`src/rtl/connector_pkg.sv`:
```
// ----------------------------------------------------------------------------
// connector_pkg
// Shared types and default sizes for the connector write path.
//   CONN_N_REQ      default number of write requesters
//   CONN_DATA_W     default write data width
//   conn_src_t      channel index type for the default requester count
//   conn_wr_state_t output slot state (empty / holding a word)
// ----------------------------------------------------------------------------
package connector_pkg;

    localparam int CONN_N_REQ  = 3;
    localparam int CONN_DATA_W = 8;

    typedef logic [$clog2(CONN_N_REQ)-1:0] conn_src_t;

    typedef enum logic {
        WR_IDLE  = 1'b0,
        WR_VALID = 1'b1
    } conn_wr_state_t;

endpackage : connector_pkg

```
`src/rtl/connector_chan_fifo.sv`:
```
// ----------------------------------------------------------------------------
// connector_chan_fifo
// Small per-channel FIFO for one write requester.
//   clk      in   clock, posedge
//   reset_n  in   asynchronous active-low reset (pointers only)
//   i_push   in   write strobe
//   i_wdata  in   write data
//   i_pop    in   remove head word
//   o_full   out  FIFO holds FIFO_DEPTH words
//   o_empty  out  FIFO holds no word
//   o_rdata  out  head word, combinational
// A push on a full FIFO is taken only when a pop happens on the same edge,
// since that pop frees the slot the push writes into.
// ----------------------------------------------------------------------------
module connector_chan_fifo
    import connector_pkg::*;
#(
    parameter int DATA_W     = 8,
    parameter int FIFO_DEPTH = 4
) (
    input  logic              clk,
    input  logic              reset_n,
    input  logic              i_push,
    input  logic [DATA_W-1:0] i_wdata,
    input  logic              i_pop,
    output logic              o_full,
    output logic              o_empty,
    output logic [DATA_W-1:0] o_rdata
);

    localparam int AW = $clog2(FIFO_DEPTH);

    logic [DATA_W-1:0] r_mem [FIFO_DEPTH];
    logic [AW:0]       r_wr_ptr;
    logic [AW:0]       r_rd_ptr;
    logic              w_do_push;
    logic              w_do_pop;

    // Extra MSB on each pointer separates full from empty when LSBs match.
    assign o_empty   = (r_wr_ptr == r_rd_ptr);
    assign o_full    = (r_wr_ptr[AW] != r_rd_ptr[AW]) &&
                       (r_wr_ptr[AW-1:0] == r_rd_ptr[AW-1:0]);
    assign w_do_pop  = i_pop && !o_empty;
    assign w_do_push = i_push && (!o_full || w_do_pop);
    assign o_rdata   = r_mem[r_rd_ptr[AW-1:0]];

    always_ff @(posedge clk or negedge reset_n) begin
        if (!reset_n) begin
            r_wr_ptr <= '0;
            r_rd_ptr <= '0;
        end else begin
            if (w_do_push) r_wr_ptr <= r_wr_ptr + 1'b1;
            if (w_do_pop)  r_rd_ptr <= r_rd_ptr + 1'b1;
        end
    end

    // Storage carries no reset; only the pointers define what is valid.
    always_ff @(posedge clk) begin
        if (w_do_push) r_mem[r_wr_ptr[AW-1:0]] <= i_wdata;
    end

endmodule : connector_chan_fifo

```
`src/rtl/connector_wr_arbiter.sv`:
```
// ----------------------------------------------------------------------------
// connector_wr_arbiter
// Round-robin merge of N_REQ write channels onto one valid/ready byte port.
//   clk       in   clock, posedge
//   reset_n   in   asynchronous active-low reset
//   freeze    in   block loading new words into the output slot
//   wen_i     in   per-channel write strobe
//   data_i    in   channel k data at [k*DATA_W +: DATA_W]
//   wr_ready  in   sink accepts wr_data this cycle
//   wr_en     out  output word valid
//   wr_data   out  output word
//   wr_src    out  channel that supplied wr_data
//   pend      out  per-channel FIFO non-empty
//   ovf       out  sticky per-channel dropped-push flag
//   ovf_clr   in   clear all ovf bits
// ----------------------------------------------------------------------------
module connector_wr_arbiter
    import connector_pkg::*;
#(
    parameter int N_REQ      = CONN_N_REQ,
    parameter int DATA_W     = CONN_DATA_W,
    parameter int FIFO_DEPTH = 4
) (
    input  logic                      clk,
    input  logic                      reset_n,
    input  logic                      freeze,
    input  logic [N_REQ-1:0]          wen_i,
    input  logic [N_REQ*DATA_W-1:0]   data_i,
    input  logic                      wr_ready,
    output logic                      wr_en,
    output logic [DATA_W-1:0]         wr_data,
    output logic [$clog2(N_REQ)-1:0]  wr_src,
    output logic [N_REQ-1:0]          pend,
    output logic [N_REQ-1:0]          ovf,
    input  logic                      ovf_clr
);

    localparam int SRC_W = $clog2(N_REQ);

    conn_wr_state_t     r_state;
    logic [DATA_W-1:0]  r_wr_data;
    logic [SRC_W-1:0]   r_wr_src;
    logic [SRC_W-1:0]   r_ptr;
    logic [N_REQ-1:0]   r_ovf;

    logic [N_REQ-1:0]   w_full;
    logic [N_REQ-1:0]   w_empty;
    logic [N_REQ-1:0]   w_nonempty;
    logic [N_REQ-1:0]   w_pop;
    logic [N_REQ-1:0]   w_drop;
    logic [N_REQ-1:0]   w_hi_mask;
    logic [N_REQ-1:0]   w_hi_req;
    logic [DATA_W-1:0]  w_rdata [N_REQ];
    logic [SRC_W-1:0]   w_grant;
    logic               w_slot_free;
    logic               w_load;

    function automatic logic [SRC_W-1:0] f_lowest(input logic [N_REQ-1:0] v);
        f_lowest = '0;
        for (int i = N_REQ - 1; i >= 0; i--) begin
            if (v[i]) f_lowest = SRC_W'(i);
        end
    endfunction

    assign w_nonempty = ~w_empty;

    // Round robin: prefer requesters above the last grant, else wrap to the
    // lowest requester overall.
    assign w_hi_req = w_nonempty & w_hi_mask;
    assign w_grant  = (|w_hi_req) ? f_lowest(w_hi_req) : f_lowest(w_nonempty);

    // The slot can take a new word when empty or when the current word is
    // being accepted; a held word is never replaced, frozen or not.
    assign w_slot_free = (r_state == WR_IDLE) || wr_ready;
    assign w_load      = w_slot_free && !freeze && (|w_nonempty);

    genvar gi;
    generate
        for (gi = 0; gi < N_REQ; gi++) begin : g_chan
            connector_chan_fifo #(
                .DATA_W     (DATA_W),
                .FIFO_DEPTH (FIFO_DEPTH)
            ) u_fifo (
                .clk     (clk),
                .reset_n (reset_n),
                .i_push  (wen_i[gi]),
                .i_wdata (data_i[gi*DATA_W +: DATA_W]),
                .i_pop   (w_pop[gi]),
                .o_full  (w_full[gi]),
                .o_empty (w_empty[gi]),
                .o_rdata (w_rdata[gi])
            );

            assign w_hi_mask[gi] = (SRC_W'(gi) > r_ptr);
            assign w_pop[gi]     = w_load && (w_grant == SRC_W'(gi));
            // A same-edge pop frees the slot, so only an un-popped full FIFO drops.
            assign w_drop[gi]    = wen_i[gi] && w_full[gi] && !w_pop[gi];

            // New overflow beats a simultaneous clear.
            always_ff @(posedge clk or negedge reset_n) begin
                if (!reset_n) begin
                    r_ovf[gi] <= 1'b0;
                end else if (w_drop[gi]) begin
                    r_ovf[gi] <= 1'b1;
                end else if (ovf_clr) begin
                    r_ovf[gi] <= 1'b0;
                end
            end
        end
    endgenerate

    always_ff @(posedge clk or negedge reset_n) begin
        if (!reset_n) begin
            r_state   <= WR_IDLE;
            r_wr_data <= '0;
            r_wr_src  <= '0;
            r_ptr     <= SRC_W'(N_REQ - 1);
        end else if (w_load) begin
            r_state   <= WR_VALID;
            r_wr_data <= w_rdata[w_grant];
            r_wr_src  <= w_grant;
            r_ptr     <= w_grant;
        end else if (wr_ready) begin
            r_state   <= WR_IDLE;
        end
    end

    assign wr_en   = (r_state == WR_VALID);
    assign wr_data = r_wr_data;
    assign wr_src  = r_wr_src;
    assign pend    = w_nonempty;
    assign ovf     = r_ovf;

endmodule : connector_wr_arbiter
```
`config.mk`:
```
export PLATFORM = asap7
export DESIGN_NAME = connector_wr_arbiter
export DESIGN_NICKNAME = d
export VERILOG_FILES = /design/src/rtl/connector_pkg.sv /design/src/rtl/connector_chan_fifo.sv /design/src/rtl/connector_wr_arbiter.sv
export SDC_FILE = /design/constraint.sdc
export NUM_CORES = 1
export LEC_CHECK = 0
export BUFFER_PORTS_ARGS = -buffer_cell BUFx2_ASAP7_75t_R
export CORE_MARGIN = 1
export CORE_UTILIZATION = 55
export CORNER = WC
export CTS_CLUSTER_SIZE = 40
export DETAILED_ROUTE_END_ITERATION = 12
export PLACE_DENSITY = 0.85
export REMOVE_ABC_BUFFERS = 1
export SYNTH_ARGS = -nofsm -noshare
export SYNTH_HDL_FRONTEND = slang
export SYNTH_SLANG_ARGS = --single-unit
```
`constraint.sdc`:
```
# times in ps, capacitances in fF
create_clock -name clk -period 550 [get_ports clk]
set_input_delay 82.5 -clock clk [delete_from_list [all_inputs] [get_ports clk]]
set_output_delay 82.5 -clock clk [all_outputs]
set_load 3 [all_outputs]
```
# Word level (Yosys, flattened, before mapping)
# Memories as Yosys holds them, arrays and structs flattened.
# Index checks and enable logic that the tools add are counted.
# totals
n_memories	3
elab_cells	103
ram_bits	96
output_inout_bits	17
ff_bits	34
# op_classes
eq_ne	11
reduce_logical	41
bitwise_logic	4
muxes	22
n_lt_le_gt_ge	3
n_addsub	6
# mem_list
name	words	width	read_ports	rd_clocked_by_memory_dff	wr	line_no	source
g_chan[0].u_fifo.r_mem	4	8	1	0	1	connector_chan_fifo.sv:33	logic [DATA_W-1:0] r_mem [FIFO_DEPTH];
g_chan[1].u_fifo.r_mem	4	8	1	0	1	connector_chan_fifo.sv:33	
g_chan[2].u_fifo.r_mem	4	8	1	0	1	connector_chan_fifo.sv:33	
# ops
op	count
1-bit logical AND	20
3-bit by 1-bit adder with 3-bit output (second input constant)	6
8-bit binary-select mux with 2-bit select	1
8-bit two-way mux	2
2-bit two-way mux	7
1-bit two-way mux	12
1-bit zero test	10
3-bit == test	3
2-bit nonzero test	4
2-bit == test	3
3-bit OR reduction	2
1-bit logical OR	4
3-bit bitwise AND	1
3-bit >= comparator (second input constant)	1
1-bit inequality test	3
2-bit NOT with 3-bit output	1
3-bit NOT	1
2-bit by 1-bit == test with 1-bit output (second input constant)	1
2-bit == test (second input constant)	1
1-bit by 2-bit greater-than comparator with 1-bit output (first input constant)	1
2-bit greater-than comparator (first input constant)	1
2-bit zero test	1
1-bit NOT	1

# Longest topological paths before layout
# Gate-level depths: netlist of the first run.
# logic_depth
word_depth	14
mapped_depth	9
ltp_nobuf	6

# Cells and area by module
# A second synthesis of the first run with hierarchy kept.
# hier_totals
hier_cells	772
hier_area_um2	98.386
# modules_own_cells
mod	instances	area_each_um2	seq_area_each_um2	cells_each
connector_chan_fifo	3	28.431	11.606	226
connector_wr_arbiter	1	13.093	5.686	94

# Worst setup path before layout of the first run
# No wires, ideal clock.
# synth_timing
kind	flip-flop to flip-flop
from	reg g_chan[2].u_fifo.r_wr_ptr[1]
to	mem g_chan[2].u_fifo.r_mem[0][0]
period_less_slack_ps	470.9
t_arrival_ps	442.7
setup_slack_ps	79.1
n_path_buf	2
path_stages_with_launch	9
cell_sequence	DFFASRHQNx1 BUFx4f XOR2x2 NOR3x2 INVx3 BUFx12f AND5x2 AO21x2 AO21x2
# synth_via
elab_chain_cells	14
elab_cells_between_ends	24
classes_between	eq/ne (3); mux (9); bitwise (2); reduce/logical (10)
# synth_rtl
item	line_no	source
start, declared	connector_chan_fifo.sv:34	logic [AW:0] r_wr_ptr;
start signal, assigned	connector_chan_fifo.sv:52	if (w_do_push) r_wr_ptr <= r_wr_ptr + 1'b1;
3-bit == test *	connector_chan_fifo.sv:40	assign o_empty = (r_wr_ptr == r_rd_ptr);
3-bit NOT *	connector_wr_arbiter.sv:65	assign w_nonempty = ~w_empty;
via pend[2]	connector_wr_arbiter.sv:33	output logic [N_REQ-1:0] pend,
3-bit bitwise AND	connector_wr_arbiter.sv:69	assign w_hi_req = w_nonempty & w_hi_mask;
2-bit two-way mux (3 in a row)	connector_wr_arbiter.sv:61	if (v[i]) f_lowest = SRC_W'(i);
2-bit two-way mux	connector_wr_arbiter.sv:70	assign w_grant = (|w_hi_req) ? f_lowest(w_hi_req) : f_lowest(w_nonempty);
2-bit == test	connector_wr_arbiter.sv:95	assign w_pop[gi] = w_load && (w_grant == SRC_W'(gi));
1-bit logical AND *	connector_wr_arbiter.sv:95	
1-bit logical AND *	connector_chan_fifo.sv:43	assign w_do_pop = i_pop && !o_empty;
1-bit logical OR *	connector_chan_fifo.sv:44	assign w_do_push = i_push && (!o_full || w_do_pop);
1-bit logical AND *	connector_chan_fifo.sv:44	
1-bit two-way mux *	connector_chan_fifo.sv:59	if (w_do_push) r_mem[r_wr_ptr[AW-1:0]] <= i_wdata;
1-bit two-way mux (implied by the code) *	connector_chan_fifo.sv:59	
end, declared	connector_chan_fifo.sv:33	
# Mark *: on every way through the listed nets, which the timed path passes. The rest lies on a longest branch.

# Worst setup path after layout of the first run
# layout_timing
from	reg g_chan[0].u_fifo.r_rd_ptr[1]
to	mem g_chan[1].u_fifo.r_mem[2][7]
# layout_via
elab_chain_cells	12
elab_cells_between_ends	16
classes_between	eq/ne (2); mux (5); bitwise (2); reduce/logical (7)
# layout_rtl
item	line_no	source
start, declared	connector_chan_fifo.sv:35	logic [AW:0] r_rd_ptr;
start signal, assigned	connector_chan_fifo.sv:53	if (w_do_pop) r_rd_ptr <= r_rd_ptr + 1'b1;
3-bit == test *	connector_chan_fifo.sv:40	
3-bit NOT *	connector_wr_arbiter.sv:65	
3-bit bitwise AND	connector_wr_arbiter.sv:69	
3-bit OR reduction or 2-bit two-way mux (tied branches)	connector_wr_arbiter.sv:70, connector_wr_arbiter.sv:61	
2-bit two-way mux	connector_wr_arbiter.sv:70	
2-bit by 1-bit == test with 1-bit output	connector_wr_arbiter.sv:95	
1-bit logical AND *	connector_wr_arbiter.sv:95	
1-bit logical AND *	connector_chan_fifo.sv:43	
1-bit logical OR *	connector_chan_fifo.sv:44	
1-bit logical AND *	connector_chan_fifo.sv:44	
1-bit two-way mux *	connector_chan_fifo.sv:59	
1-bit two-way mux (implied by the code) *	connector_chan_fifo.sv:59	
end, declared	connector_chan_fifo.sv:33	
# Every way passes the cells marked *; elsewhere a longest branch is shown, timed or not.

==> impl_metrics.py, run 1 <==
metrics = {
    "grt": {
        "grt_max_degree": 38,
        "grt_pass1_wl_um": 3160,
        "grt_usage_pct": 10.0,
        "grt.overflow.total": 0,
        "grt_pass1_vias": 6489,
    },
    "cts": {
        "cts-root-buf": "BUFx4",
        "clkTransAtPathRegs_ps": 21,
        "holdBufCountCts": 12,
        "cts_setup_buffers": 0,
        "ctsResizeCount": 0,
        "clkSinkCount": 129,
        "cts_buffer_depth": 2,
        "insertion_delay_ps": 126,
        "htree_num_levels": 4,
        "cts_buffers": 17,
        "cts_tree": "done",
    },
    "layout": {
        "multi_input_comb_area_um2": 52.1,
        "diodes": 0,
        "regArea_um2": 40.5,
        "drive_gt1_share_pct": 35.5,
        "final_nets": 869,
        "num-fill-cells": 886,
        "fin_cells": 950,
        "finish.utilization_pct": 61.9,
        "syn2layout_area_growth_pct": 10.6,
    },
    "route": {
        "wirelength_um": 1990,
        "drt-wirelength-per-cell_um": 2.09,
        "vias": 7136,
        "dr.pass1.iters": 4,
        "drt_iter0_markers": 204,
        "ant_nets": 0,
        "avgViaCountPerCell": 7.51,
        "drc": 0,
    },
    "die": {
        "die-area_um2": 246,
        "core_area_um2": 184,
        "io_pins": 49,
        "die_h_um": 15.7,
        "die_w_um": 15.7,
        "start_util_pct": 56.0,
        "row_count": 50,
    },
    "timing": {
        "fin_skew_ps": 8.43,
        "setup_viol": 0,
        "hold_violations": 0,
        "fmax_ghz": 1.92,
        "relSlewSlack_pct": 28.8,
        "maxSlewViolCount": 0,
        "fin_crit_sh_pct": 94.7,
        "rsz0062_at_grt": "no",
        "worst_slew_pin_slew_ps": 228,
        "fin_crit_ps": 521,
    },
    "worst_setup_path": {
        "critPathRequiredTime_ps": 665,
        "r2r_slack_ps": 29,
        "cp.arrival_ps": 636,
        "worstReg2RegEnd": "g_chan[1].u_fifo.r_mem[2][7]",
        "setup.worst_path.class": "flop to flop",
        "cp-end-kind": "flop",
        "r2r_start": "g_chan[0].u_fifo.r_rd_ptr[1]",
        "reg2reg_depth": 7,
        "crit_fanout": 18,
        "cp-start-kind": "flop",
    },
    "placed_design": {
        "placed_cells": 906,
        "gp_congestion": 0.568,
        "post-dp-hpwl_um": 1430,
        "port_buffers": 48,
    },
    "yosys": {
        "synthArstFlopShare_pct": 25.6,
        "yosysSeqAreaShare_pct": 39.2,
        "synth-seq-cells": 129,
        "synthDistinctLibCells": 41,
        "syn_avg_cell_area_um2": 0.136,
        "postSynthCellCount": 758,
        "ys.flop_type": "DFFHQNx1",
        "yosysWarnings": 1,
        "netlist_area_um2": 103,
    },
    "run_status": {
        "status": "finished clean",
    },
    "power": {
        "cellLeakagePower_nw": 1160,
        "ir_worst_vdd_mv": 4.19,
        "powerDensity_nw_per_um2": 13700,
    },
    "min_path": {
        "hold_path_class": "primary input to asynchronous set/reset pin",
    },
    "job": {
        "maxCapViolCount": 0,
    },
}
## through the flow
stage                     power, W  hold WS [ps]  area [um^2]  setup slack (ps)  setup TNS (ps)
after detailed placement   0.00133          86.7          108              44.2               0
after CTS                  0.00156          3.23          114              38.7               0
after global placement     0.00131          82.3          108              49.9               0
after floorplan            0.00119          39.7         99.3              -306          -24346
final                      0.00156         0.693          114              28.9               0
after global routing       0.00161          1.35          114              21.5               0
## placed cells by master, fill, tap and decap left out, types with 2 or more instances in the layout
master | netlist | final
DFFHQNx1 | 96 | 96
AO32x1 | 13 | 12
INVx3 | 2 | 4
AND2x2 | 6 | 6
XOR2x2 | 10 | 10
OR4x1 | 51 | 51
OA211x2 | 40 | 40
DFFASRHQNx1 | 33 | 33
NOR2x1 | 12 | 12
OAI22x1 | 2 | 2
AOI221x1 | 2 | 2
AO21x2 | 16 | 16
AND4x1 | 24 | 24
OAI21x1 | 9 | 9
BUFx2 | 39 | 88
BUFx5 | 0 | 3
NAND2x1 | 51 | 51
BUFx4f | 3 | 2
BUFx10 | 0 | 19
AO21x1 | 38 | 38
TIEHIx1 | 1 | 33
XNOR2x2 | 18 | 18
AOI22x1 | 3 | 3
OR2x2 | 9 | 9
AO221x1 | 8 | 8
NOR3x2 | 6 | 6
AND5x2 | 2 | 2
INVx5 | 0 | 3
OA21x2 | 61 | 61
AOI211x1 | 24 | 24
AND3x1 | 11 | 11
XNOR2x1 | 2 | 2
OR3x1 | 19 | 19
INVx1 | 114 | 114
AO31x2 | 9 | 9
## flip-flops by register name, indices dropped and copies added, names as in the netlist
name                    flops
wr_en                       1
ovf                         3
g_chan.u_fifo.r_wr_ptr      9
g_chan.u_fifo.r_rd_ptr      9
r_ptr                       2
wr_src                      1
g_chan.u_fifo.r_mem        96
wr_data                     8
## worst max-delay path: stages, from the launching register on
cell and delay [ps]:
DFFASRHQNx1 123, XOR2x1 59, NOR3x2 47, INVx6 20, AO32x2 84, BUFx2 74
OR4x1 68, OA21x2 30
## worst max path at each step
| stage | startpoint | end | slack, ps | cells past startpoint |
|---|---|---|---|---|
| after floorplan | g_chan[0].u_fifo.r_rd_ptr[1] | g_chan[1].u_fifo.r_wr_ptr[2] | -306 | 6 |
| after detailed placement | g_chan[0].u_fifo.r_rd_ptr[1] | g_chan[1].u_fifo.r_mem[1][7] | 44 | 7 |
| final | g_chan[0].u_fifo.r_rd_ptr[1] | g_chan[1].u_fifo.r_mem[2][7] | 29 | 7 |
| after CTS | g_chan[0].u_fifo.r_rd_ptr[1] | g_chan[1].u_fifo.r_mem[3][5] | 39 | 7 |
| after global routing | g_chan[0].u_fifo.r_rd_ptr[1] | g_chan[1].u_fifo.r_mem[0][7] | 21 | 7 |
| after global placement | g_chan[0].u_fifo.r_rd_ptr[0] | g_chan[1].u_fifo.r_mem[1][7] | 50 | 7 |
## power by group
| part | total, W | leakage, nW | internal, W | switching, W |
|---|---|---|---|---|
| clock network | 0.000235 | 107 | 0.000147 | 0.0000878 |
| logic | 0.000840 | 675 | 0.000398 | 0.000441 |
| registers | 0.000489 | 381 | 0.000420 | 0.0000680 |
| total | 0.00156 | 1160 | 0.000965 | 0.000596 |
## final cells by class
class	count	area share [%]
Clock inverter	5	0.396
Tie cell	33	1.26
Sequential cell	129	35.5
Timing Repair Buffer	88	5.75
Clock buffer	27	4.33
Tap cell	100	2.55
Inverter	117	4.60
Multi-Input combinational cell	451	45.6
## cell families after synthesis
family                    synth area share (%)
xor gates and xnor gates                  4.86
and+or+nand+nor                           19.1
other                                   0.0424
buffers and inverters                     10.3
DFF                                       39.2
AOI/OAI and AO/OA                         26.5
## cell usage after synthesis (2+ instances only)
library cell    n  share of area [%]
NOR3x2          6                1.7
BUFx3          10               0.85
OAI21x1         9                1.0
AND5x2          2               0.56
AOI221x1        2               0.40
AND4x1         24                2.4
AO21x2         16                1.6
AO21x1         38                3.2
OR2x2           9               0.76
BUFx6f          7               0.99
AOI211x1       24                4.1
OA211x2        40                4.5
XOR2x2         10                1.6
OAI22x1         2               0.28
INVx3           2               0.14
AND2x2          6               0.51
DFFHQNx1       96                 27
INVx1         114                4.8
XNOR2x2        18                2.8
AOI22x1         3               0.42
DFFASRHQNx1    33                 12
BUFx4f          3               0.34
AO31x2          9                2.0
AND3x1         11               0.93
AO32x1         13                1.5
NOR2x1         12                1.0
NAND2x1        51                4.3
AO221x1         8                1.1
OR3x1          19                1.6
OA21x2         61                6.0
XNOR2x1         2               0.34
BUFx2          39                2.8
OR4x1          51                5.0
## layer usage
metal	global-route usage (%)	vias up	routed length [um]
M1	-	2770	-
M2	23.2	3857	709
M3	20.1	456	998
M4	2.66	53	228
M5	2.93	0	50
M6	0	0	0
M7	0	-	0
Power figures use the tool's default switching activity.
==> run 2: changes to the inputs <==
CORE_ASPECT_RATIO = 0.7   (was not set)
CORE_UTILIZATION = 50   (was 55)
PLACE_DENSITY = 0.8   (was 0.85)
clock period = 680 ps   (was 550 ps; I/O delays follow)
==> impl_metrics.py, run 2 (same netlist as run 1, synthesis figures left out) <==
metrics = {
    "layout": {
        "fin_cells": 919,
        "final_common_cell": "INVx1",
        "syn2layout_area_growth_pct": 10.1,
        "diodes": 0,
        "finish.utilization_pct": 55.9,
        "largest_register_ffs": 96,
        "mostFrequentLayoutCells": "INVx1, DFFHQNx1, BUFx2",
        "final_nets": 850,
        "drive_gt1_share_pct": 34.1,
    },
    "timing": {
        "rsz0062_at_grt": "no",
        "relSlewSlack_pct": 27.4,
        "hold_violations": 0,
        "maxSlewViolCount": 0,
        "setup_viol": 0,
        "worst_slew_pin_slew_ps": 232,
        "fin_crit_sh_pct": 84.2,
        "layout_setup_ws_ps": 107,
        "fin_crit_ps": 573,
        "fin_skew_ps": 8.56,
        "tns_ps": 0,
        "fmax_ghz": 1.75,
    },
    "worst_setup_path": {
        "cpMostUsedCell": "AO21x1",
        "r2r_slack_ps": 107,
        "worstReg2RegEnd": "g_chan[2].u_fifo.r_mem[1][7]",
        "endpoint": "g_chan[2].u_fifo.r_mem[1][7]",
        "critPathLaunch": "g_chan[0].u_fifo.r_wr_ptr[0]",
        "critPathMaxStageDelay_ps": 134,
        "r2r_start": "g_chan[0].u_fifo.r_wr_ptr[0]",
        "setup.worst_path.class": "flop to flop",
        "cp-end-kind": "flop",
        "crit_fanout": 17,
        "cp.arrival_ps": 675,
        "slowest_stage": "DFFASRHQNx1",
        "cp-start-kind": "flop",
        "critPathRequiredTime_ps": 782,
        "cp_cell_sequence": "XOR2x2 -> NOR3x2 -> INVx6 -> OAI22x1 -> BUFx2 -> AO21x1 -> AO21x1",
        "reg2reg_depth": 7,
    },
    "route": {
        "avgViaCountPerCell": 8.04,
        "drc": 0,
        "drt_iter0_markers": 229,
        "vias": 7393,
        "ant_nets": 0,
        "drt-wirelength-per-cell_um": 2.29,
        "wirelength_um": 2100,
        "dr.pass1.iters": 4,
    },
    "cts": {
        "insertion_delay_ps": 125,
        "htree_num_levels": 4,
        "cts-root-buf": "BUFx4",
        "cts_buffers": 17,
        "cts_tree": "done",
        "clkSinkCount": 129,
        "cts_buffer_depth": 2,
        "clkTransAtPathRegs_ps": 24,
        "cts_setup_buffers": 0,
    },
    "power": {
        "p_total_w": 0.00127,
        "ir_worst_vdd_mv": 3.26,
        "powerDensity_nw_per_um2": 11200,
        "cellLeakagePower_nw": 1150,
    },
    "job": {
        "maxCapViolCount": 0,
    },
    "placed_design": {
        "post-dp-hpwl_um": 1500,
        "port_buffers": 48,
        "placed_cells": 885,
        "gp_congestion": 0.587,
        "dp_slack_ps": 121,
    },
    "die": {
        "core_area_um2": 203,
        "start_util_pct": 50.8,
        "die-area_um2": 269,
        "die_w_um": 19.2,
        "io_pins": 49,
        "die_h_um": 14.0,
        "row_count": 44,
    },
    "grt": {
        "grt.overflow.total": 0,
        "grt_max_degree": 36,
        "grt_usage_pct": 9.53,
        "grt_pass1_wl_um": 3210,
        "grt_pass1_vias": 6236,
    },
    "run_status": {
        "status": "finished clean",
    },
    "min_path": {
        "hold_path_class": "primary input to flop",
    },
}
[run 2: stage by stage]
stage / instance area [um^2] / hold slack, ps
6_report: 114 / 14.3
3_3_place_gp: 107 / 88.0
3_5_place_dp: 107 / 90.1
5_1_grt: 114 / 7.74
2_1_floorplan: 99.3 / 59.2
4_1_cts: 114 / 12.7
[run 2: routing by layer]
metal,GRT usage [%],wire length [um]
M7,0,0
M6,0,0
M5,2.01,46
M4,3.35,277
M3,16.4,928
M2,25.0,851
[run 2: worst max-delay path: cells and delay by family (launching register included)]
| family | cells | cell delay, ps |
|---|---|---|
| compound gates | 3 | 200 |
| xor+xnor | 1 | 63 |
| flops | 1 | 134 |
| buf+inv | 2 | 107 |
| simple gates | 1 | 41 |
[run 2: area by class of cell]
type | count | area, um^2
Clock buffer | 19 | 4.24
Clock inverter | 13 | 2.36
Fill cell | 977 | 89.7
Inverter | 117 | 5.25
Multi-Input combinational cell | 451 | 52.1
Sequential cell | 129 | 40.5
Tap cell | 88 | 2.57
Tie cell | 33 | 1.44
Timing Repair Buffer | 69 | 5.18
[run 2: worst min-delay path by stage]
stage / slack [ps] / to / cells past startpoint / from
floorplan: 59 / r_ptr[1] / 0 / reset_n
finish: 14 / wr_en / 3 / wr_ready
detailed placement: 90 / ovf[2] / 1 / ovf[2]
global placement: 88 / ovf[2] / 1 / ovf[2]
global route: 8 / ovf[2] / 3 / ovf_clr
CTS: 13 / wr_en / 3 / wr_ready
[run 2: what timing repair did]
action | 4_1_cts | 5_1_grt
hold endpoints to repair | 2 | 0
resized for setup | 0 | 0
setup endpoints to repair | 0 | 0
hold buffers | 2 | 0
[run 2: power by group]
group / internal [W] / switching (W) / leakage [nW]
combinational: 0.000317 / 0.000358 / 655
clock: 0.000114 / 0.0000845 / 112
sequential: 0.000340 / 0.0000579 / 381
==> run 3: changes to the inputs <==
ABC_AREA = 1   (was not set)
clock period = 590 ps   (was 680 ps; I/O delays follow)
==> impl_metrics.py, run 3 <==
metrics = {
    "run_status": {
        "status": "finished clean",
    },
    "timing": {
        "fin_crit_ps": 568,
        "fin_skew_ps": 8.37,
        "hold_violations": 0,
        "maxSlewViolCount": 0,
        "rsz0062_at_grt": "no",
        "fmax_ghz": 1.76,
        "fin_crit_sh_pct": 96.3,
        "worst_slew_pin_slew_ps": 275,
        "relSlewSlack_pct": 14.1,
        "setup_viol": 0,
    },
    "worst_setup_path": {
        "cpMostUsedCell": "AOI21x1",
        "crit_family": "simple AND/OR/NAND/NOR gates",
        "cp_num_buf_inv": 2,
        "setup.worst_path.class": "flop to flop",
        "cp.arrival_ps": 665,
        "cp_cell_sequence": "XOR2x2 -> NOR3x1 -> NOR2x1 -> AOI21x1 -> BUFx2 -> NAND3x2 -> AOI21x1 -> BUFx8 -> NAND3x1 -> NAND2x1",
        "critPathRequiredTime_ps": 687,
        "cp-end-kind": "flop",
        "slowest_stage": "DFFASRHQNx1",
        "cp-start-kind": "flop",
        "critPathMaxStageDelay_ps": 118,
        "crit_fanout": 29,
    },
    "grt": {
        "grt.overflow.total": 0,
        "grt_pass1_wl_um": 3090,
        "grt_pass1_vias": 6293,
        "grt_max_degree": 34,
        "grt_usage_pct": 8.73,
    },
    "yosys": {
        "synth.most_common_cell": "NAND2x1",
        "yosysWarnings": 1,
        "synth_area_leader_cell": "DFFHQNx1",
        "synth_area_leaders": "DFFHQNx1, DFFASRHQNx1, NAND2x1",
        "postSynthCellCount": 796,
        "synthArstFlopShare_pct": 25.6,
        "synthDistinctLibCells": 31,
        "ys_top_cells_by_count": "NAND2x1, AO21x1, DFFHQNx1, INVx1, NAND3x1",
        "synth_top_cell_area_share_pct": 26.2,
        "yosysSeqAreaShare_pct": 37.9,
        "synth-seq-cells": 129,
        "netlist_area_um2": 107,
        "ys.flop_type": "DFFHQNx1",
        "syn_avg_cell_area_um2": 0.134,
    },
    "route": {
        "dr.pass1.iters": 4,
        "drt-m2-wl_um": 831,
        "wirelength_um": 1920,
        "dr_wl_m4_um": 205,
        "drt_iter0_markers": 222,
        "top_layer": "M5",
        "drc": 0,
        "wl_m3_um": 845,
        "ant_nets": 0,
        "vias": 6941,
        "avgViaCountPerCell": 7.10,
        "drt-wirelength-per-cell_um": 1.96,
    },
    "layout": {
        "final_common_cell": "NAND2x1",
        "regArea_um2": 40.5,
        "num-fill-cells": 1004,
        "finish.utilization_pct": 55.5,
        "syn2layout_area_growth_pct": 9.96,
        "fin_cells": 977,
        "final_nets": 906,
        "largest_register_ffs": 96,
        "mostFrequentLayoutCells": "NAND2x1, AO21x1, DFFHQNx1",
        "multi_input_comb_area_um2": 57.1,
        "drive_gt1_share_pct": 20.1,
        "diodes": 0,
    },
    "placed_design": {
        "gp_congestion": 0.558,
        "port_buffers": 48,
        "placed_cells": 942,
        "post-dp-hpwl_um": 1390,
    },
    "min_path": {
        "hold_path_class": "primary input to flop",
    },
    "power": {
        "seq_power_share_pct": 31.6,
        "power_switching_w": 0.000578,
        "ir_worst_vdd_mv": 3.78,
        "clock_power_share_pct": 15.7,
        "powerDensity_nw_per_um2": 12000,
        "cellLeakagePower_nw": 1110,
        "p_total_w": 0.00141,
        "power_frac_comb_pct": 52.7,
        "intPower_w": 0.000833,
        "switching_share_pct": 40.9,
    },
    "cts": {
        "clkTransAtPathRegs_ps": 23,
        "insertion_delay_ps": 123,
        "cts-root-buf": "BUFx4",
        "cts_setup_buffers": 0,
        "htree_num_levels": 4,
        "cts_tree": "done",
        "cts_buffers": 17,
        "clkSinkCount": 129,
        "cts_buffer_depth": 2,
    },
    "die": {
        "core_area_um2": 212,
        "die_h_um": 14.2,
        "die-area_um2": 277,
        "start_util_pct": 50.5,
        "row_count": 45,
        "die_w_um": 19.5,
        "io_pins": 49,
    },
    "job": {
        "maxCapViolCount": 0,
    },
}
run 3: per-layer routing:
metal | up-vias | global-route usage, %
M1 | 2717 | -
M2 | 3790 | 22.9
M3 | 392 | 15.4
M4 | 42 | 2.63
M5 | 0 | 1.74
M6 | 0 | 0
M7 | - | 0
run 3: layout make-up:
| class | count | share of cell area [%] |
|---|---|---|
| Tie cell | 33 | 1.23 |
| Clock buffer | 26 | 4.23 |
| Clock inverter | 6 | 0.421 |
| Inverter | 91 | 3.40 |
| Multi-Input combinational cell | 518 | 48.5 |
| Tap cell | 90 | 2.23 |
| Timing Repair Buffer | 84 | 5.52 |
| Sequential cell | 129 | 34.4 |
run 3: worst reg2reg max path: stages, from the launching register on:
cell         delay [ps]
DFFASRHQNx1         118
XOR2x2               60
NOR3x1               36
NOR2x1               27
AOI21x1              35
BUFx2                71
NAND3x2              32
AOI21x1              28
BUFx8                64
NAND3x1              48
NAND2x1              23
run 3: cell families after synthesis:
kind of cell / share of synthesized area (%)
other: 0.0409
DFF: 37.9
AOI/OAI and AO/OA: 21.0
and+or+nand+nor: 28.1
xor gates and xnor gates: 4.10
buffers and inverters: 8.83
run 3: timing repair:
item,4_1_cts,5_1_grt
setup endpoints to repair,0,8
hold endpoints to repair,0,3
hold buffers,0,3
resized for setup,0,2
run 3: path summary, 6_finish.rpt:
check | cells past startpoint | startpoint | slack (ps) | end
setup / recovery | 10 | g_chan[1].u_fifo.r_wr_ptr[0] | 22 | g_chan[0].u_fifo.r_mem[3][1]
hold / removal | 3 | data_i[23] | 7 | g_chan[2].u_fifo.r_mem[0][7]
max in group asynchronous | 1 | reset_n | 475 | r_ptr[1]
min in group asynchronous | 1 | reset_n | 8 | g_chan[0].u_fifo.r_wr_ptr[0]
setup reg to reg | 10 | g_chan[1].u_fifo.r_wr_ptr[0] | 22 | g_chan[0].u_fifo.r_mem[3][1]
hold reg to reg | 2 | g_chan[1].u_fifo.r_mem[0][1] | 91 | g_chan[1].u_fifo.r_mem[0][1]
run 3: power groups by stage:
stage          logic (W)  registers, W  clock network [W]
2_1_floorplan   0.000604      0.000461                  0
3_3_place_gp    0.000731      0.000451                  0
3_5_place_dp    0.000738      0.000453                  0
4_1_cts         0.000741      0.000447           0.000223
6_report        0.000744      0.000447           0.000222
5_1_grt         0.000780      0.000453           0.000230
run 3: through the flow:
stage,setup WS [ps],hold slack [ps],setup TNS [ps],cell area (um^2)
final,22.1,6.95,0,118
after global routing,5.79,1.47,0,118
after CTS,14.0,1.17,0,117
after detailed placement,20.3,90.7,0,112
after global placement,29.9,90.1,0,112
after floorplan,-393,45.7,-24190,103
